This design was run with modified .lib files in place of the original ASAP7 PDK's. Gate delays, capacitances and power were changed (see the excerpt below), so these are not the results of the original ASAP7. The PDK's .lef, .gds and wire RC files are unchanged.

[src/rtl/jump_pc.sv]
// ---------------------------------------------------------------------------
// jump_pc
//
// Program counter with Hack-style jump evaluation. The ALU result is
// reduced to zero/negative flags. The 3-bit jump field then picks the next
// pc: hold, jump to target, or increment. A taken jump whose target is the
// current pc is the tight-loop halt idiom. When it is seen, the counter
// freezes in HALT until resume is asserted.
//
// Parameters:
//   WIDTH       width of pc, target and alu_out
//   RESET_ADDR  pc value loaded on reset
//
// Ports:
//   clk          system clock, rising edge
//   rst_n        synchronous reset, active-low (overrides everything)
//   alu_out      ALU result of the current instruction
//   jump         {j1,j2,j3}: jump if negative, zero, positive
//   target       jump destination (A register)
//   instr_valid  current instruction is valid this cycle
//   stall        hold pc and all state this cycle
//   resume       leave HALT state (ignored while stalled or in RUN)
//   pc           current instruction address
//   taken        registered: the last update was a jump
//   halted       high while in HALT state
//   zr           combinational: alu_out == 0
//   ng           combinational: alu_out MSB
//   jump_count   (only with JUMP_PC_COUNT_EN) saturating count of taken
//                jumps, halt entries included
//
// Optional feature: define JUMP_PC_COUNT_EN to add the jump_count output.
// ---------------------------------------------------------------------------
module jump_pc #(
    parameter int               WIDTH      = 16,
    parameter logic [WIDTH-1:0] RESET_ADDR = '0
) (
    input  logic             clk,
    input  logic             rst_n,
    input  logic [WIDTH-1:0] alu_out,
    input  logic [2:0]       jump,
    input  logic [WIDTH-1:0] target,
    input  logic             instr_valid,
    input  logic             stall,
    input  logic             resume,
    output logic [WIDTH-1:0] pc,
    output logic             taken,
    output logic             halted,
    output logic             zr,
    output logic             ng
`ifdef JUMP_PC_COUNT_EN
    ,
    output logic [15:0]      jump_count
`endif
);

    typedef enum logic {
        ST_RUN  = 1'b0,
        ST_HALT = 1'b1
    } state_t;

    // Zero detect is built from 8-bit OR reductions. alu_out is zero-padded
    // up to a whole number of bytes so that any WIDTH works.
    localparam int NUM_CHUNKS = (WIDTH + 7) / 8;
    localparam int PAD_W      = NUM_CHUNKS * 8;

    logic [PAD_W-1:0]      alu_pad;
    logic [NUM_CHUNKS-1:0] chunk_or;

    assign alu_pad = PAD_W'(alu_out);

    generate
        for (genvar gi = 0; gi < NUM_CHUNKS; gi++) begin : g_chunk
            assign chunk_or[gi] = |alu_pad[gi*8 +: 8];
        end
    endgenerate

    assign zr = ~|chunk_or;
    assign ng = alu_out[WIDTH-1];

    logic cond;
    assign cond = (jump[2] & ng) | (jump[1] & zr) | (jump[0] & ~ng & ~zr);

    state_t           state_reg, state_next;
    logic [WIDTH-1:0] pc_reg, pc_next;
    logic             taken_reg, taken_next;

    always_comb begin
        state_next = state_reg;
        pc_next    = pc_reg;
        taken_next = taken_reg;
        if (!stall) begin
            case (state_reg)
                ST_RUN: begin
                    if (instr_valid) begin
                        if (cond) begin
                            taken_next = 1'b1;
                            // Jumping to ourselves is the halt idiom. pc
                            // already equals target, so pc is left as is.
                            if (target == pc_reg) begin
                                state_next = ST_HALT;
                            end else begin
                                pc_next = target;
                            end
                        end else begin
                            pc_next    = pc_reg + WIDTH'(1);
                            taken_next = 1'b0;
                        end
                    end else begin
                        taken_next = 1'b0;
                    end
                end
                ST_HALT: begin
                    // instr_valid, jump and target are ignored here.
                    if (resume) begin
                        pc_next    = pc_reg + WIDTH'(1);
                        taken_next = 1'b0;
                        state_next = ST_RUN;
                    end
                end
                default: state_next = ST_RUN;
            endcase
        end
    end

    always_ff @(posedge clk) begin
        if (!rst_n) begin
            state_reg <= ST_RUN;
            pc_reg    <= RESET_ADDR;
            taken_reg <= 1'b0;
        end else begin
            state_reg <= state_next;
            pc_reg    <= pc_next;
            taken_reg <= taken_next;
        end
    end

    assign pc     = pc_reg;
    assign taken  = taken_reg;
    assign halted = (state_reg == ST_HALT);

`ifdef JUMP_PC_COUNT_EN
    // A jump "fires" whenever the RUN-state taken path is chosen. This
    // covers both the plain jump and the halt entry.
    logic        jump_fire;
    logic [15:0] count_reg, count_next;

    assign jump_fire = !stall && (state_reg == ST_RUN) && instr_valid && cond;

    always_comb begin
        count_next = count_reg;
        if (jump_fire && (count_reg != 16'hFFFF)) begin
            count_next = count_reg + 16'd1;
        end
    end

    always_ff @(posedge clk) begin
        if (!rst_n) begin
            count_reg <= 16'd0;
        end else begin
            count_reg <= count_next;
        end
    end

    assign jump_count = count_reg;
`endif

endmodule

[config.mk]
export PLATFORM = asap7
export DESIGN_NAME = jump_pc
export DESIGN_NICKNAME = d
export VERILOG_FILES = /design/src/rtl/jump_pc.sv
export SDC_FILE = /design/constraint.sdc
export NUM_CORES = 1
export LEC_CHECK = 0
export BUFFER_PORTS_ARGS = -buffer_cell BUFx2_ASAP7_75t_R
export CAP_MARGIN = 15
export CELL_PAD_IN_SITES_DETAIL_PLACEMENT = 1
export CELL_PAD_IN_SITES_GLOBAL_PLACEMENT = 2
export CORE_MARGIN = 2
export CORE_UTILIZATION = 34
export CORNER = WC
export DETAILED_ROUTE_END_ITERATION = 16
export PLACE_DENSITY = 0.95
export REMOVE_ABC_BUFFERS = 1
export SLEW_MARGIN = 15
export SYNTH_ARGS = -nofsm -noshare
export SYNTH_HDL_FRONTEND = slang
export SYNTH_SLANG_ARGS = --single-unit
export WC_NLDM_LIB_FILES = /design/modified/asap7sc7p5t_AO_RVT_SS_nldm_211120.lib /design/modified/asap7sc7p5t_INVBUF_RVT_SS_nldm_220122.lib /design/modified/asap7sc7p5t_OA_RVT_SS_nldm_211120.lib /design/modified/asap7sc7p5t_SIMPLE_RVT_SS_nldm_211120.lib /design/modified/asap7sc7p5t_SEQ_RVT_SS_nldm_220123.lib
[constraint.sdc]
# times in ps, capacitances in fF
create_clock -name clk -period 1170 [get_ports clk]
set_clock_uncertainty 10 [all_clocks]
set_input_delay 117 -clock clk [delete_from_list [all_inputs] [get_ports clk]]
set_output_delay 117 -clock clk [all_outputs]
set_load 2 [all_outputs]
[asap7_excerpts/config.mk]
# Some lines of asap7/config.mk
# A value set with ?= is a default, which the design's own settings replace.
export DONT_USE_CELLS          = *x1p*_ASAP7* *xp*_ASAP7*
export DONT_USE_CELLS          += SDF* ICG*
export IO_PLACER_H             ?= M4
export IO_PLACER_V             ?= M5
export MIN_ROUTING_LAYER       ?= M2
export MIN_CLK_ROUTING_LAYER   ?= M4
export MAX_ROUTING_LAYER       ?= M7
[asap7_excerpts/tech.lef]
# Some lines of asap7/lef/asap7_tech_1x_201209.lef
LAYER M1
  TYPE ROUTING ;
  DIRECTION VERTICAL ;
  PITCH 0.036 ;
  WIDTH 0.018 ;
END M1
LAYER M2
  TYPE ROUTING ;
  DIRECTION HORIZONTAL ;
  WIDTH 0.018 ;
  PITCH 0.045 0.036 ;
END M2
LAYER M3
  TYPE ROUTING ;
  DIRECTION VERTICAL ;
  PITCH 0.036 ;
  WIDTH 0.018 ;
END M3
LAYER M4
  TYPE ROUTING ;
  DIRECTION HORIZONTAL ;
  PITCH 0.048 ;
  WIDTH 0.024 ;
END M4
LAYER M5
  TYPE ROUTING ;
  DIRECTION VERTICAL ;
  PITCH 0.048 ;
  WIDTH 0.024 ;
END M5
LAYER M6
  TYPE ROUTING ;
  DIRECTION HORIZONTAL ;
  PITCH 0.064 ;
  WIDTH 0.032 ;
END M6
LAYER M7
  TYPE ROUTING ;
  DIRECTION VERTICAL ;
  PITCH 0.064 ;
  WIDTH 0.032 ;
  TYPE ROUTING ;
  DIRECTION VERTICAL ;
END M7
# Some lines of asap7/lef/asap7sc7p5t_28_R_1x_220121a.lef
SITE asap7sc7p5t
  CLASS CORE ;
  SIZE 0.054 BY 0.270 ;
END asap7sc7p5t
[asap7_excerpts/setRC.tcl]
# Some lines of asap7/setRC.tcl
# kohm/um and fF/um, for estimates until the routed wires are extracted.
set_layer_rc -layer M2 -resistance 4.62311E-02 -capacitance 1.84542E-01
set_layer_rc -layer M3 -resistance 3.63251E-02 -capacitance 1.53955E-01
set_layer_rc -layer M4 -resistance 2.03083E-02 -capacitance 1.89434E-01
set_layer_rc -layer M5 -resistance 1.93005E-02 -capacitance 1.71593E-01
set_layer_rc -layer M6 -resistance 1.18619E-02 -capacitance 1.76146E-01
set_layer_rc -layer M7 -resistance 1.25311E-02 -capacitance 1.47030E-01
set_wire_rc -signal -resistance 3.23151E-02 -capacitance 1.73323E-01
set_wire_rc -clock -resistance 5.13971E-02 -capacitance 1.44549E-01
[asap7_excerpts/modified/cells.lib]
/* modified .lib: these are not the original PDK's values */
/* An excerpt, not the whole library; the values are the modified ones that the flow read. Cells:
   for some kinds of gate, the type with the most total area after synthesis of run 1. It also
   covers part of the worst setup path after layout of run 1. Delay tables are given for some arcs
   of that path, cut to the rows and columns near its slews and loads. The other tables are samples,
   cut to their first index points. Units and nominal conditions, the same in each file, are given
   once. Everything else is left out. */
/* /design/modified/asap7sc7p5t_AO_RVT_SS_nldm_211120.lib (modified) */
library (asap7sc7p5t_AO_RVT_SS_nldm_211120) {
  delay_model : table_lookup;
  capacitive_load_unit (1,ff);
  leakage_power_unit : "1pW";
  time_unit : "1ps";
  voltage_unit : "1V";
  input_threshold_pct_fall : 50;
  input_threshold_pct_rise : 50;
  nom_voltage : 0.63;
  output_threshold_pct_fall : 50;
  output_threshold_pct_rise : 50;
  slew_lower_threshold_pct_fall : 10;
  slew_lower_threshold_pct_rise : 10;
  slew_upper_threshold_pct_fall : 90;
  slew_upper_threshold_pct_rise : 90;
  lu_table_template (delay_template_7x7_x1) {
    variable_1 : input_net_transition;
    variable_2 : total_output_net_capacitance;
  }
  cell (AO32x1_ASAP7_75t_R) {
    area : 0.11664;
    leakage_power () {
      value : 1137.89;
    }
    pin (Y) {
      direction : output;
      function : "(A1 * A2 * A3) + (B1 * B2)";
      timing () {
        related_pin : "A1";
        timing_sense : positive_unate;
        timing_type : combinational;
        cell_rise (delay_template_7x7_x1) {
          index_1 ("5, 10");
          index_2 ("0.72, 1.44");
          values ( \
            "21.4, 25.2894", \
            "22.3003, 26.1997" \
          );
        }
      }
    }
    pin (A1) {
      direction : input;
      capacitance : 0.462308;
      rise_capacitance : 0.459465;
      fall_capacitance : 0.462308;
    }
    pin (A2) {
      direction : input;
      capacitance : 0.379025;
      rise_capacitance : 0.379025;
      fall_capacitance : 0.37637;
    }
    pin (A3) {
      direction : input;
      capacitance : 0.426842;
      rise_capacitance : 0.426842;
      fall_capacitance : 0.423061;
    }
    pin (B1) {
      direction : input;
      capacitance : 0.411238;
      rise_capacitance : 0.411238;
      fall_capacitance : 0.411005;
    }
    pin (B2) {
      direction : input;
      capacitance : 0.369363;
      rise_capacitance : 0.369363;
      fall_capacitance : 0.365215;
    }
  }
}
/* /design/modified/asap7sc7p5t_INVBUF_RVT_SS_nldm_220122.lib (modified) */
library (asap7sc7p5t_INVBUF_RVT_SS_nldm_211120) {
  lu_table_template (delay_template_7x7_x1) {
    variable_1 : input_net_transition;
    variable_2 : total_output_net_capacitance;
  }
  cell (BUFx2_ASAP7_75t_R) {
    area : 0.0729;
    pin (Y) {
      direction : output;
      function : "A";
      timing () {
        related_pin : "A";
        timing_sense : positive_unate;
        timing_type : combinational;
        cell_fall (delay_template_7x7_x1) {
          index_1 ("5, 10");
          index_2 ("2.88, 5.76, 11.52");
          values ( \
            "29.4269, 36.6156, 49.7757", \
            "30.9167, 38.1155, 51.2891" \
          );
        }
      }
    }
    pin (A) {
      direction : input;
      capacitance : 0.622995;
      rise_capacitance : 0.622995;
      fall_capacitance : 0.622841;
    }
  }
  cell (BUFx3_ASAP7_75t_R) {
    area : 0.08748;
    leakage_power () {
      value : 1810.46;
    }
    pin (Y) {
      direction : output;
      function : "A";
    }
    pin (A) {
      direction : input;
      capacitance : 0.72288;
      rise_capacitance : 0.722817;
      fall_capacitance : 0.72288;
    }
  }
  cell (INVx1_ASAP7_75t_R) {
    area : 0.04374;
    leakage_power () {
      value : 431.366;
    }
    pin (Y) {
      direction : output;
      function : "!A";
      timing () {
        related_pin : "A";
        timing_sense : negative_unate;
        timing_type : combinational;
        cell_rise (delay_template_7x7_x1) {
          index_1 ("5, 10, 20");
          index_2 ("0.72, 1.44");
          values ( \
            "7.2533, 10.675", \
            "8.54502, 11.9903", \
            "11.1033, 14.621" \
          );
        }
      }
    }
    pin (A) {
      direction : input;
      capacitance : 0.572978;
      rise_capacitance : 0.572978;
      fall_capacitance : 0.572331;
    }
  }
}
/* /design/modified/asap7sc7p5t_OA_RVT_SS_nldm_211120.lib (modified) */
library (asap7sc7p5t_OA_RVT_SS_nldm_211120) {
  lu_table_template (delay_template_7x7_x1) {
    variable_1 : input_net_transition;
    variable_2 : total_output_net_capacitance;
  }
  cell (OA31x2_ASAP7_75t_R) {
    area : 0.2187;
    leakage_power () {
      value : 1700.14;
    }
    pin (Y) {
      direction : output;
      function : "(A1 * B1) + (A2 * B1) + (A3 * B1)";
      timing () {
        related_pin : "A2";
        timing_sense : positive_unate;
        timing_type : combinational;
        cell_rise (delay_template_7x7_x1) {
          index_1 ("10, 20, 40");
          index_2 ("1.44, 2.88, 5.76");
          values ( \
            "30.2116, 35.0537, 43.3008", \
            "32.6283, 37.4792, 45.7242", \
            "38.0286, 42.8659, 51.0047" \
          );
        }
      }
    }
    pin (A1) {
      direction : input;
      capacitance : 1.09213;
      rise_capacitance : 1.07889;
      fall_capacitance : 1.09213;
    }
    pin (A2) {
      direction : input;
      capacitance : 1.09779;
      rise_capacitance : 1.08763;
      fall_capacitance : 1.09779;
    }
    pin (A3) {
      direction : input;
      capacitance : 1.33544;
      rise_capacitance : 1.33544;
      fall_capacitance : 1.33126;
    }
    pin (B1) {
      direction : input;
      capacitance : 0.61999;
      rise_capacitance : 0.61999;
      fall_capacitance : 0.612408;
    }
  }
}
/* /design/modified/asap7sc7p5t_SIMPLE_RVT_SS_nldm_211120.lib (modified) */
library (asap7sc7p5t_SIMPLE_RVT_SS_nldm_211120) {
  lu_table_template (delay_template_7x7_x1) {
    variable_1 : input_net_transition;
    variable_2 : total_output_net_capacitance;
  }
  power_lut_template (power_template_7x7_x1) {
    variable_1 : input_transition_time;
    variable_2 : total_output_net_capacitance;
  }
  cell (AND2x2_ASAP7_75t_R) {
    area : 0.08748;
    leakage_power () {
      value : 1242.15;
    }
    pin (Y) {
      direction : output;
      function : "(A * B)";
    }
    pin (A) {
      direction : input;
      capacitance : 0.460921;
      rise_capacitance : 0.460921;
      fall_capacitance : 0.450269;
    }
    pin (B) {
      direction : input;
      capacitance : 0.5051;
      rise_capacitance : 0.504585;
      fall_capacitance : 0.5051;
    }
  }
  cell (AND5x1_ASAP7_75t_R) {
    area : 0.11664;
    pin (Y) {
      direction : output;
      function : "(A * B * C * D * E)";
      timing () {
        related_pin : "D";
        timing_sense : positive_unate;
        timing_type : combinational;
        cell_rise (delay_template_7x7_x1) {
          index_1 ("80, 160");
          index_2 ("5.76, 11.52");
          values ( \
            "77.0917, 105.056", \
            "84.6123, 112.862" \
          );
        }
      }
    }
    pin (A) {
      direction : input;
      capacitance : 0.495455;
      rise_capacitance : 0.493655;
      fall_capacitance : 0.495455;
    }
    pin (B) {
      direction : input;
      capacitance : 0.446079;
      rise_capacitance : 0.446079;
      fall_capacitance : 0.436336;
    }
    pin (C) {
      direction : input;
      capacitance : 0.444715;
      rise_capacitance : 0.444715;
      fall_capacitance : 0.433233;
    }
    pin (D) {
      direction : input;
      capacitance : 0.444418;
      rise_capacitance : 0.444418;
      fall_capacitance : 0.433575;
    }
    pin (E) {
      direction : input;
      capacitance : 0.483579;
      rise_capacitance : 0.483579;
      fall_capacitance : 0.470373;
    }
  }
  cell (NAND2x1_ASAP7_75t_R) {
    area : 0.08748;
    leakage_power () {
      value : 795.522;
    }
    pin (Y) {
      direction : output;
      function : "(!A) + (!B)";
      timing () {
        related_pin : "A";
        timing_sense : negative_unate;
        timing_type : combinational;
        cell_rise (delay_template_7x7_x1) {
          index_1 ("5, 10");
          index_2 ("0.72, 1.44");
          values ( \
            "10.1145, 13.3216", \
            "11.2254, 14.4601" \
          );
        }
      }
    }
    pin (A) {
      direction : input;
      capacitance : 0.971144;
      rise_capacitance : 0.971144;
      fall_capacitance : 0.937041;
    }
    pin (B) {
      direction : input;
      capacitance : 0.970666;
      rise_capacitance : 0.97057;
      fall_capacitance : 0.970666;
    }
  }
  cell (NOR2x1_ASAP7_75t_R) {
    area : 0.08748;
    leakage_power () {
      value : 581.588;
    }
    pin (Y) {
      direction : output;
      function : "(!A * !B)";
      timing () {
        related_pin : "A";
        timing_sense : negative_unate;
        timing_type : combinational;
        cell_rise (delay_template_7x7_x1) {
          index_1 ("20, 40, 80");
          index_2 ("2.88, 5.76, 11.52");
          values ( \
            "23.9867, 37.5607, 64.6501", \
            "27.8771, 41.4896, 68.4949", \
            "33.7885, 48.8547, 76.0483" \
          );
        }
      }
    }
    pin (A) {
      direction : input;
      capacitance : 0.874391;
      rise_capacitance : 0.849176;
      fall_capacitance : 0.874391;
    }
    pin (B) {
      direction : input;
      capacitance : 0.888758;
      rise_capacitance : 0.888758;
      fall_capacitance : 0.887156;
    }
  }
  cell (OR3x2_ASAP7_75t_R) {
    area : 0.10206;
    pin (Y) {
      direction : output;
      function : "(A) + (B) + (C)";
      timing () {
        related_pin : "C";
        timing_sense : positive_unate;
        timing_type : combinational;
        cell_rise (delay_template_7x7_x1) {
          index_1 ("40, 80, 160");
          index_2 ("5.76, 11.52, 23.04");
          values ( \
            "50.5149, 69.2507, 106.324", \
            "60.7352, 79.4262, 116.511", \
            "74.6134, 93.571, 130.603" \
          );
        }
      }
    }
    pin (A) {
      direction : input;
      capacitance : 0.659688;
      rise_capacitance : 0.659688;
      fall_capacitance : 0.658534;
    }
    pin (B) {
      direction : input;
      capacitance : 0.610512;
      rise_capacitance : 0.601946;
      fall_capacitance : 0.610512;
    }
    pin (C) {
      direction : input;
      capacitance : 0.645955;
      rise_capacitance : 0.635786;
      fall_capacitance : 0.645955;
    }
  }
  cell (OR4x1_ASAP7_75t_R) {
    area : 0.10206;
    leakage_power () {
      value : 692.077;
    }
    pin (Y) {
      direction : output;
      function : "(A) + (B) + (C) + (D)";
      internal_power () {
        related_pin : "D";
        rise_power (power_template_7x7_x1) {
          index_1 ("5, 10, 20");
          index_2 ("0.72, 1.44, 2.88");
          values ( \
            "0.146582, 0.151672, 0.15584", \
            "0.143291, 0.148266, 0.152699", \
            "0.137025, 0.140463, 0.145519" \
          );
        }
      }
    }
    pin (A) {
      direction : input;
      capacitance : 0.664786;
      rise_capacitance : 0.664786;
      fall_capacitance : 0.661404;
    }
    pin (B) {
      direction : input;
      capacitance : 0.611856;
      rise_capacitance : 0.604177;
      fall_capacitance : 0.611856;
    }
    pin (C) {
      direction : input;
      capacitance : 0.607024;
      rise_capacitance : 0.597536;
      fall_capacitance : 0.607024;
    }
    pin (D) {
      direction : input;
      capacitance : 0.629935;
      rise_capacitance : 0.618349;
      fall_capacitance : 0.629935;
    }
  }
  cell (OR4x2_ASAP7_75t_R) {
    area : 0.11664;
    pin (Y) {
      direction : output;
      function : "(A) + (B) + (C) + (D)";
      timing () {
        related_pin : "D";
        timing_sense : positive_unate;
        timing_type : combinational;
        cell_fall (delay_template_7x7_x1) {
          index_1 ("20, 40");
          index_2 ("1.44, 2.88, 5.76");
          values ( \
            "73.4772, 80.8113, 92.2387", \
            "76.6052, 83.9316, 95.3649" \
          );
        }
      }
    }
    pin (A) {
      direction : input;
      capacitance : 0.662886;
      rise_capacitance : 0.662886;
      fall_capacitance : 0.659447;
    }
    pin (B) {
      direction : input;
      capacitance : 0.609322;
      rise_capacitance : 0.602405;
      fall_capacitance : 0.609322;
    }
    pin (C) {
      direction : input;
      capacitance : 0.606475;
      rise_capacitance : 0.598319;
      fall_capacitance : 0.606475;
    }
    pin (D) {
      direction : input;
      capacitance : 0.627942;
      rise_capacitance : 0.616728;
      fall_capacitance : 0.627942;
    }
  }
  cell (XNOR2x2_ASAP7_75t_R) {
    area : 0.16038;
    leakage_power () {
      value : 2295.97;
    }
    pin (Y) {
      direction : output;
      function : "(A * B) + (!A * !B)";
      timing () {
        related_pin : "A";
        timing_sense : positive_unate;
        timing_type : combinational;
        when : "B";
        cell_rise (delay_template_7x7_x1) {
          index_1 ("5, 10");
          index_2 ("1.44, 2.88");
          values ( \
            "27.392, 32.4472", \
            "28.5288, 33.5858" \
          );
        }
      }
      internal_power () {
        related_pin : "B";
        when : "!A";
        rise_power (power_template_7x7_x1) {
          index_1 ("5, 10, 20");
          index_2 ("1.44, 2.88");
          values ( \
            "0.519973, 0.527391", \
            "0.515215, 0.522477", \
            "0.510521, 0.517826" \
          );
        }
      }
    }
    pin (A) {
      direction : input;
      capacitance : 0.938279;
      rise_capacitance : 0.937432;
      fall_capacitance : 0.938279;
    }
    pin (B) {
      direction : input;
      capacitance : 0.893143;
      rise_capacitance : 0.893143;
      fall_capacitance : 0.804594;
    }
  }
}
/* /design/modified/asap7sc7p5t_SEQ_RVT_SS_nldm_220123.lib (modified) */
library (asap7sc7p5t_SEQ_RVT_SS_nldm_220123) {
  lu_table_template (delay_template_7x7) {
    variable_1 : input_net_transition;
    variable_2 : total_output_net_capacitance;
  }
  power_lut_template (passive_power_template_7x1) {
    variable_1 : input_transition_time;
  }
  cell (DFFHQNx1_ASAP7_75t_R) {
    area : 0.2916;
    leakage_power () {
      value : 1259.3;
    }
    pin (QN) {
      direction : output;
      function : "IQN";
      timing () {
        related_pin : "CLK";
        timing_sense : non_unate;
        timing_type : rising_edge;
        cell_rise (delay_template_7x7) {
          index_1 ("5, 10");
          index_2 ("0.72, 1.44");
          values ( \
            "46.8476, 52.0436", \
            "48.0763, 53.2688" \
          );
        }
      }
    }
    pin (CLK) {
      direction : input;
      capacitance : 0.451104;
      rise_capacitance : 0.451033;
      fall_capacitance : 0.451104;
      internal_power () {
        when : "(!D * !QN)";
        fall_power (passive_power_template_7x1) {
          index_1 ("5, 10, 20");
          values ( \
            "0.871013, 0.866954, 0.859047" \
          );
        }
      }
    }
    pin (D) {
      direction : input;
      capacitance : 0.529973;
      rise_capacitance : 0.529973;
      fall_capacitance : 0.523844;
    }
    ff (IQN,IQNN) {
      clocked_on : "CLK";
      next_state : "!D";
    }
  }
}
The following results are with the modified .lib, not the original.
Cells and area after synthesis of run 1, for the excerpt's cell types --
Instances and area:
- DFFHQNx1 | count 18, area of all instances 5.249 um2
- XNOR2x2 | count 15, area of all instances 2.406 um2
- OR4x1 | count 16, area of all instances 1.633 um2
- AO32x1 | count 13, area of all instances 1.516 um2
- AND2x2 | count 17, area of all instances 1.487 um2
- OA31x2 | count 6, area of all instances 1.312 um2
- INVx1 | count 28, area of all instances 1.225 um2
- NAND2x1 | count 10, area of all instances 0.875 um2
- NOR2x1 | count 7, area of all instances 0.612 um2
- AND5x1 | count 5, area of all instances 0.583 um2
- BUFx3 | count 6, area of all instances 0.525 um2
- BUFx2 | count 7, area of all instances 0.510 um2
- OR4x2 | count 1, area of all instances 0.117 um2
- OR3x2 | count 1, area of all instances 0.102 um2
- other types (22) | count 63, area of all instances 6.955 um2
- all cells | count 213, area of all instances 25.107 um2

Worst setup path after layout of run 1, arc by arc --
With extracted wires. A load is pins plus wire; the timer also models wire resistance, so a delay can differ from the table's value at that load.
Launch: path kind input to register, arrival at the input port 117.0 ps
Arcs:
- BUFx2 | timing arc A->Y, edge in and out fall->fall, input wire delay 0.1 ps, slew at the input 0.3 ps, fanout 5, load 3.73 fF, arc delay 30.0 ps
- OR4x1 | timing arc C->Y, edge in and out fall->fall, input wire delay 0.3 ps, slew at the input 24.3 ps, fanout 1, load 0.79 fF, arc delay 60.0 ps
- OR4x2 | timing arc D->Y, edge in and out fall->fall, input wire delay 0.1 ps, slew at the input 22.7 ps, fanout 5, load 4.23 fF, arc delay 86.4 ps
- NOR2x1 | timing arc A->Y, edge in and out fall->rise, input wire delay 0.3 ps, slew at the input 44.4 ps, fanout 5, load 5.53 fF, arc delay 40.9 ps
- OR3x2 | timing arc C->Y, edge in and out rise->rise, input wire delay 0.3 ps, slew at the input 65.8 ps, fanout 18, load 15.24 fF, arc delay 86.0 ps
- AND5x1 | timing arc D->Y, edge in and out rise->rise, input wire delay 3.2 ps, slew at the input 120.5 ps, fanout 1, load 1.20 fF, arc delay 58.6 ps
- OA31x2 | timing arc A2->Y, edge in and out rise->rise, input wire delay 0.1 ps, slew at the input 24.3 ps, fanout 1, load 0.58 fF, arc delay 30.9 ps
End of the path: data arrival time 514.3 ps, data required time 1210.2 ps, slack 695.9 ps

The following results are with the modified .lib, not the original.
==> results.tsv, run 1 <==
stage	metric	value	unit
placed_design	io_buffers	59	
pwr	p_per_area	1960	nW/um^2
final_layout	antenna_cells	0	
drt	routed-via-count	2312	
global_routing	grt_usage	5.51	%
global_routing	busiest_layer	M2	
placed_design	place_congestion	0.580	
die	start_util	35.2	%
sta	max_slew.worst_pin.slew	121	ps
drt	routedWlPerCell	2.29	um
logic_synthesis	post_synth.cell_area_avg	0.118	sq um
drt	first_pass_iters	2	
die	coreArea	71.4	sq um
cts	cts_sinks	18	
logic_synthesis	ys_warn_count	1	
critical_path	max_stage_delay	86	ps
logic_synthesis	synthArstFlopShare	0	%
drt	routed_wl	741	um
critical_path	worstPathRequired	1210	ps
final_layout	fin_util	42.6	%
critical_path	worstPathArrival	514	ps
job	drv_cap	0	
placed_design	pre_cts_ws	628	ps
cts	h-tree-depth	1	
drt	post-route-drc-count	0	
final_layout	drive_gt1_share	45.4	%
logic_synthesis	synth_seq_cells	18	
sta	finalSetupViolCount	0	
sta	clock.fmax	2110	MHz
global_routing	grt_pass1_vias	2118	
logic_synthesis	synth_largest_area_cell	DFFHQNx1	
sta	slew_headroom	62.3	%
final_layout	largest_register_ffs	16	
sta	fin_crit_sh	40.5	%
global_routing	grt_max_degree	19	
logic_synthesis	synth.top_cells.by_area	DFFHQNx1 21%, XNOR2x2 9.6%, OR4x1 6.5%	
die	top_level_ports	60	
global_routing	grt_overflow	0	
cts	cts_tree	built	
logic_synthesis	netlist.area_leader.share	20.9	%
sta	hold_viol	0	
critical_path	end_kind	flip-flop	
global_routing	m3_usage	9.82	%
sta	fin_setup_tns	0	ps
cts	cts_setup_buffers	0	
global_routing	grt_util_m4	3.24	%
logic_synthesis	yosys.cell_count.top_type	INVx1	
pwr	power.leakage	206	nW
critical_path	slowest_stage	OR4x2	
hold_path	hp-class	flip-flop to flip-flop	
sta	maxSlewViolCount	0	
final_layout	syn_to_final_growth	21.2	%
sta	fin_ws	696	ps
die	die_y	12.6	um
cts	clk_pin_slew_worst_paths	51	ps
logic_synthesis	synth_top_cells_by_count	28 x INVx1, 18 x DFFHQNx1, 17 x AND2x2	
cts	clock_latency	65	ps
logic_synthesis	synthFlopType	DFFHQNx1	
critical_path	critical_path_class	input pin to flip-flop	
cts	cts_hold_buf	0	
die	std_cell_rows	31	
logic_synthesis	ys_seq_area_share	20.9	%
sta	rsz0062_at_grt	false	
critical_path	path_cells	BUFx2, OR4x1, OR4x2, NOR2x1, OR3x2, AND5x1, OA31x2	
logic_synthesis	syn-cell-area	25.1	sq um
pwr	vdd_drop_max	0.459	mV
placed_design	dpl.hpwl	602	um
critical_path	critPathMaxFanout	18	
critical_path	worst_setup_path_start_kind	input pin	
cts	ctsRootBufferMaster	BUFx2	
drt	ant_nets	0	
cts	numCtsBuffers	3	
outcome	status	completed	
final_layout	final_nets	303	
global_routing	grt_first_pass_wirelength	1140	um
logic_synthesis	syn_inst	213	
die	dieArea	159	sq um
cts	cts_resized	0	
sta	fin_crit	474	ps
drt	via_per_inst	7.14	
logic_synthesis	ys_types	36	
drt	dr.first_iter.drc_count	70	
cts	clock_path_buffers	2	
die	die_w	12.6	um
global_routing	m2_usage	11.9	%
==> per-stage QoR <==
| step | instances | power (W) | hold slack [ps] | area [sq um] |
|---|---|---|---|---|
| 3_5_place_dp | 320 | 0.0000477 | 64.5 | 30.0 |
| 3_3_place_gp | 320 | 0.0000476 | 62.8 | 30.0 |
| 4_1_cts | 324 | 0.0000594 | 64.0 | 30.4 |
| 5_1_grt | 324 | 0.0000607 | 67.4 | 30.4 |
| 6_report | 324 | 0.0000596 | 63.5 | 30.4 |
| 2_1_floorplan | 199 | 0.0000417 | 58.7 | 23.9 |
==> where the power goes <==
| part | switching (W) | internal (W) |
|---|---|---|
| clock | 0.00000518 | 0.00000790 |
| sequential | 0.000000900 | 0.0000292 |
| combinational | 0.00000611 | 0.0000100 |
| total | 0.0000122 | 0.0000472 |
==> area by class of cell <==
| cell class | instances | area (sq um) |
|---|---|---|
| clock buffer | 4 | 0.394 |
| fill | 504 | 41.0 |
| inverter | 29 | 1.28 |
| multi-input combinational | 152 | 17.4 |
| sequential | 18 | 5.25 |
| tap | 62 | 1.81 |
| timing repair buffer | 59 | 4.30 |
==> per-layer routing <==
layer  wire length (um)  vias up  part of all wire [%]
M1                    -      880                     -
M2                  281     1233                    38
M3                  321      173                    43
M4                  107       26                    14
M5                   32        0                   4.3
M6                    0        0                     0
M7                    0        -                     0
==> cell usage in the layout, fill, tap and decap left out <==
cell      synthesis  routed
AO32x1           13      13
AND3x1            4       4
AND5x1            5       5
OR3x2             1       1
BUFx2             7      62
AND2x4            1       1
OAI21x1           2       2
OAI22x1           1       1
DFFHQNx1         18      18
XNOR2x2          15      15
OR3x1             8       8
NOR2x1            7       7
AOI21x1           1       1
XNOR2x1           1       1
INVx2             1       1
AO31x2            1       1
AOI221x1          2       2
INVx1            28      28
AND4x1            5       5
OA31x2            6       6
OR5x1             4       4
NAND2x1          10      10
AO221x1           2       2
AND2x2           17      17
AO22x1            1       1
OR4x2             1       1
NOR3x1            1       1
AND3x2            1       1
AOI211x1          1       1
OA21x2            3       3
AO21x1           13      13
OR4x1            16      16
OA211x2           6       6
OR2x2             3       3
BUFx8             0       1
==> logic make-up after synthesis <==
group / after synthesis / synth area share (%)
AOI/OAI and AO/OA: 52 / 26.7
xor gates and xnor gates: 16 / 10.3
buffers and inverters: 43 / 9.81
DFF: 18 / 20.9
and+or+nand+nor: 84 / 32.3
==> critical path, delay by kind of cell <==
kind	cells	cell delay, ps
simple gates	5	332
compound gates	1	31
buf+inv	1	30
==> worst paths after layout <==
path,start,endpoint,slack (ps),cells after the start
worst max-delay path,alu_out[15],pc[8],696,7
worst min-delay path,pc[0],pc[0],64,1
worst max register to register,pc[4],pc[14],714,6
worst min register to register,pc[0],pc[0],64,1
Power figures use the tool's default switching activity.
==> run 2, diff against run 1 <==
--- a/config.mk
+++ b/config.mk
@@ -10,10 +10,10 @@
 export CELL_PAD_IN_SITES_DETAIL_PLACEMENT = 1
 export CELL_PAD_IN_SITES_GLOBAL_PLACEMENT = 2
 export CORE_MARGIN = 2
-export CORE_UTILIZATION = 34
+export CORE_UTILIZATION = 32
 export CORNER = WC
 export DETAILED_ROUTE_END_ITERATION = 16
-export PLACE_DENSITY = 0.95
+export PLACE_DENSITY = 0.93
 export REMOVE_ABC_BUFFERS = 1
 export SLEW_MARGIN = 15
 export SYNTH_ARGS = -nofsm -noshare
==> constraint.sdc (replaced) <==
# times in ps, capacitances in fF
create_clock -name clk -period 490 [get_ports clk]
set_clock_uncertainty 10 [all_clocks]
set_input_delay 49 -clock clk [delete_from_list [all_inputs] [get_ports clk]]
set_output_delay 49 -clock clk [all_outputs]
set_load 2 [all_outputs]
The following results are with the modified .lib, not the original.
==> results.tsv, run 2 (synthesized netlist as in run 1, its figures left out) <==
stage	metric	value	unit
outcome	status	completed	
critical_path	end_kind	flip-flop	
hold_path	hp-class	input pin to flip-flop	
critical_path	cpMostUsedCell	OR5x1	
die	std_cell_rows	32	
placed_design	io_buffers	59	
pwr	p_total	0.000131	W
global_routing	grt_overflow	0	
sta	max_slew.worst_pin.slew	118	ps
die	dieArea	165	sq um
cts	ctsRootBufferMaster	BUFx2	
critical_path	worstPathArrival	490	ps
critical_path	crit_family	simple AND/OR/NAND/NOR gates	
drt	routed-via-count	2290	
drt	post-route-drc-count	0	
final_layout	final_area	30.7	sq um
die	coreArea	76.0	sq um
sta	clock.fmax	2280	MHz
die	die_y	12.9	um
cts	cts_hold_buf	0	
drt	ant_nets	0	
sta	finalSetupViolCount	0	
final_layout	drive_gt1_share	46.4	%
final_layout	syn_to_final_growth	22.5	%
die	die_w	12.9	um
critical_path	path_cells	XNOR2x2, OR4x1, OR5x1, OR5x1, AND2x2, AO32x1	
sta	fin_setup_tns	0	ps
placed_design	placed_cell_area	30.5	sq um
sta	hold-worst-slack	18.3	ps
cts	clk_pin_slew_worst_paths	46	ps
pwr	power.leakage	210	nW
sta	fin_ws	50.5	ps
sta	maxSlewViolCount	0	
placed_design	place_congestion	0.587	
final_layout	final_common_cell	BUFx2	
cts	clock_path_buffers	2	
drt	dr.first_iter.drc_count	41	
pwr	vdd_drop_max	0.982	mV
critical_path	slowest_stage	OR5x1	
global_routing	grt_pass1_vias	2244	
sta	hold_viol	0	
pwr	p_per_area	4270	nW/um^2
drt	routedWlPerCell	2.32	um
placed_design	pre_cts_ws	26.3	ps
critical_path	critical_path_class	flip-flop to flip-flop	
sta	fin_crit_sh	89.7	%
final_layout	antenna_cells	0	
placed_design	dpl.hpwl	633	um
drt	routed_wl	767	um
sta	rsz0062_at_grt	false	
cts	cts_sinks	18	
critical_path	worst_setup_path_start_kind	flip-flop	
critical_path	worstPathRequired	541	ps
cts	h-tree-depth	1	
sta	fin_crit	440	ps
global_routing	grt_first_pass_wirelength	1170	um
cts	numCtsBuffers	3	
drt	first_pass_iters	2	
critical_path	cp_num_buf_inv	0	
cts	clock_latency	63	ps
critical_path	max_stage_delay	90	ps
die	start_util	33.0	%
cts	cts_resized	0	
cts	cts_tree	built	
sta	slew_headroom	63.0	%
final_layout	final_cell_mix	68 x BUFx2, 28 x INVx1, 18 x DFFHQNx1, 17 x AND2x2, 16 x OR4x1	
final_layout	largest_register_ffs	16	
die	top_level_ports	60	
drt	via_per_inst	6.92	
job	drv_cap	0	
cts	cts_setup_buffers	0	
global_routing	grt_max_degree	19	
final_layout	final_nets	309	
critical_path	critPathMaxFanout	6	
global_routing	grt_usage	5.50	%
-- run 2: cell types whose count changed in the layout (fill, tap and decap cells not counted) --
cell,previous run,this run
BUFx2,62,68
BUFx8,1,0
-- run 2: final cells by class --
type                       count  area (sq um)
multi-input combinational    152          17.4
sequential                    18          5.25
fill                         507          45.3
clock buffer                   3         0.219
inverter                      29          1.28
timing repair buffer          65          4.74
tap                           64          1.87
-- run 2: stage by stage --
step	cells	utilization [%]
2_1_floorplan	199	-
3_3_place_gp	328	40.1
3_5_place_dp	328	40.1
4_1_cts	331	40.4
5_1_grt	331	40.4
6_report	331	40.4
-- run 2: metal layers --
metal  vias to the layer above  wire [um]  GRT usage (%)
M1                         891          -              -
M2                        1213        283           11.4
M4                          24        118           3.80
M6                           0          0              0
M3                         162        338           10.3
M7                           -          0              0
M5                           0         27           1.43
-- run 2: final timing paths --
path	slack [ps]	depth (start not counted)	start	end
hold / removal	18	4	resume	halted
setup reg to reg	50	6	pc[1]	pc[7]
hold reg to reg	65	1	pc[0]	pc[0]
setup / recovery	50	6	pc[1]	pc[7]
-- run 2: worst reg2reg max path, delay by kind of cell (launching register included) --
kind	cells	stage delay (ps)
DFF	1	76
AOI/OAI and AO/OA	1	32
and+or+nand+nor	4	264
xor gates and xnor gates	1	57
-- run 2: report_power, final --
group	internal [W]	switching, W
clock	0.00000910	0.0000109
combinational	0.0000243	0.0000151
sequential	0.0000699	0.00000185
==> run 3, diff against run 2 <==
--- a/config.mk
+++ b/config.mk
@@ -5,15 +5,15 @@
 export SDC_FILE = /design/constraint.sdc
 export NUM_CORES = 1
 export LEC_CHECK = 0
-export BUFFER_PORTS_ARGS = -buffer_cell BUFx2_ASAP7_75t_R
 export CAP_MARGIN = 15
 export CELL_PAD_IN_SITES_DETAIL_PLACEMENT = 1
 export CELL_PAD_IN_SITES_GLOBAL_PLACEMENT = 2
 export CORE_MARGIN = 2
-export CORE_UTILIZATION = 32
+export CORE_UTILIZATION = 38
 export CORNER = WC
 export DETAILED_ROUTE_END_ITERATION = 16
-export PLACE_DENSITY = 0.93
+export DONT_BUFFER_PORTS = 1
+export PLACE_DENSITY = 0.92
 export REMOVE_ABC_BUFFERS = 1
 export SLEW_MARGIN = 15
 export SYNTH_ARGS = -nofsm -noshare
The following results are with the modified .lib, not the original.
==> results.tsv, run 3 (synthesized netlist as in run 1, its figures left out) <==
stage	metric	value	unit
outcome	status	completed	
critical_path	max_stage_delay	90	ps
critical_path	end_kind	flip-flop	
critical_path	cp_num_buf_inv	0	
sta	maxSlewViolCount	0	
placed_design	dp_cells	262	
cts	numCtsBuffers	3	
sta	slew_headroom	62.5	%
pwr	seqPwrFrac	59.0	%
cts	ctsRootBufferMaster	BUFx2	
hold_path	whs_endpoint	pc[10]	
sta	finalSetupViolCount	0	
hold_path	hp-class	input pin to flip-flop	
pwr	power.leakage	164	nW
global_routing	grt_usage	5.69	%
final_layout	final_area	26.6	sq um
critical_path	r2r-end	pc[7]	
placed_design	placed_cell_area	26.0	sq um
drt	routed-via-count	2114	
drt	ant_nets	0	
sta	max_slew.worst_pin.slew	120	ps
die	std_cell_rows	29	
critical_path	r2r_setup_slack	50	ps
final_layout	antenna_cells	0	
drt	post-route-drc-count	0	
sta	fin_setup_tns	0	ps
placed_design	place_congestion	0.569	
pwr	power.internal	0.0000958	W
final_layout	largest_register_ffs	16	
pwr	vdd_drop_max	1.07	mV
hold_path	hold_path_depth	3	
cts	cts_tree	built	
critical_path	worstPathRequired	542	ps
critical_path	critPathMaxFanout	6	
drt	dr.first_iter.drc_count	58	
pwr	swShare	20.9	%
hold_path	hp-start	target[10]	
critical_path	worst_setup_path_start_kind	flip-flop	
die	top_level_ports	60	
global_routing	grt_pass1_vias	1926	
pwr	switchingPower	0.0000254	W
pwr	clkPwrFrac	17.0	%
final_layout	final_cell_mix	28 x INVx1, 18 x DFFHQNx1, 17 x AND2x2, 16 x OR4x1, 15 x XNOR2x2	
critical_path	cpMostUsedCell	OR5x1	
cts	cts_resized	0	
die	dieArea	147	sq um
critical_path	rr_startpoint	pc[6]	
global_routing	grt_overflow	0	
sta	rsz0062_at_grt	false	
placed_design	dpl.hpwl	580	um
critical_path	worstPathArrival	492	ps
final_layout	drive_gt1_share	32.5	%
critical_path	path_cells	XNOR2x2, OR4x1, OR5x1, OR5x1, AND2x2, AO32x1	
cts	clock_path_buffers	2	
final_layout	syn_to_final_growth	5.81	%
critical_path	reg2reg_depth	6	
die	start_util	39.9	%
die	die_w	12.1	um
pwr	combPwrFrac	24.0	%
global_routing	grt_max_degree	19	
critical_path	crit_family	simple AND/OR/NAND/NOR gates	
final_layout	final_common_cell	INVx1	
drt	routedWlPerCell	2.69	um
drt	via_per_inst	7.83	
cts	clock_latency	65	ps
job	drv_cap	0	
drt	first_pass_iters	2	
die	coreArea	63.0	sq um
final_layout	fin_util	42.2	%
drt	routed_wl	725	um
sta	fin_crit_sh	89.8	%
sta	hold_viol	0	
cts	cts_sinks	18	
die	die_y	12.1	um
global_routing	grt_first_pass_wirelength	1070	um
final_layout	fin_cells	270	
cts	clk_pin_slew_worst_paths	49	ps
critical_path	critical_path_class	flip-flop to flip-flop	
placed_design	io_buffers	0	
pwr	p_per_area	4570	nW/um^2
final_layout	final_nets	254	
critical_path	slowest_stage	OR5x1	
cts	h-tree-depth	1	
sta	fin_crit	440	ps
sta	clock.fmax	2270	MHz
-- run 3: layout make-up --
class                           instances  area (sq um)
Clock buffer                            3         0.219
Fill cell                             436          36.4
Inverter                               29          1.28
Multi-Input combinational cell        152          17.4
Sequential cell                        18          5.25
Tap cell                               58          1.69
Timing Repair Buffer                   10         0.729
-- run 3: layer usage --
| layer | up-vias | GRT usage (%) | routed length (um) | share of wire [%] |
|---|---|---|---|---|
| M1 | 780 | - | - | - |
| M2 | 1133 | 12.0 | 274 | 38 |
| M3 | 170 | 9.96 | 296 | 41 |
| M4 | 31 | 4.24 | 114 | 16 |
| M5 | 0 | 1.95 | 40 | 5.5 |
| M6 | 0 | 0 | 0 | 0 |
| M7 | - | 0 | 0 | 0 |
-- run 3: worst max-delay path by stage --
stage	slack (ps)	cells after the start	from	to
3_5_place_dp	47	6	alu_out[12]	pc[8]
2_1_floorplan	74	6	alu_out[12]	pc[8]
6_report	50	6	pc[6]	pc[7]
3_3_place_gp	53	6	alu_out[13]	pc[8]
5_1_grt	45	6	pc[6]	pc[7]
4_1_cts	54	6	pc[6]	pc[3]
-- run 3: timing repair --
item / in CTS / in global routing
setup buffers: 0 / 0
hold buffers: 5 / 0
hold endpoints to repair: 10 / 0
setup endpoints to repair: 0 / 0
-- run 3: worst register-to-register path: cells and delay by family, from the launching register on --
family                    cells  stage delay, ps
AOI/OAI and AO/OA             1              33
and+or+nand+nor               4             271
xor gates and xnor gates      1              55
DFF                           1              69
-- run 3: per-stage QoR --
step / hold slack (ps) / power, W / setup WS [ps]
after floorplan: 41.6 / 0.0000992 / 74.2
after CTS: 1.89 / 0.000122 / 54.2
after detailed placement: 44.8 / 0.000102 / 47.1
after global placement: 44.1 / 0.000102 / 53.4
final: 2.78 / 0.000121 / 49.8
after global routing: 2.56 / 0.000123 / 45.0
-- run 3: power by group through the flow --
stage / Clock [W] / Sequential [W] / Combinational (W)
final: 0.0000206 / 0.0000716 / 0.0000292
after CTS: 0.0000209 / 0.0000716 / 0.0000291
after global placement: 0 / 0.0000744 / 0.0000279
after floorplan: 0 / 0.0000745 / 0.0000248
after global routing: 0.0000217 / 0.0000717 / 0.0000301
after detailed placement: 0 / 0.0000744 / 0.0000280
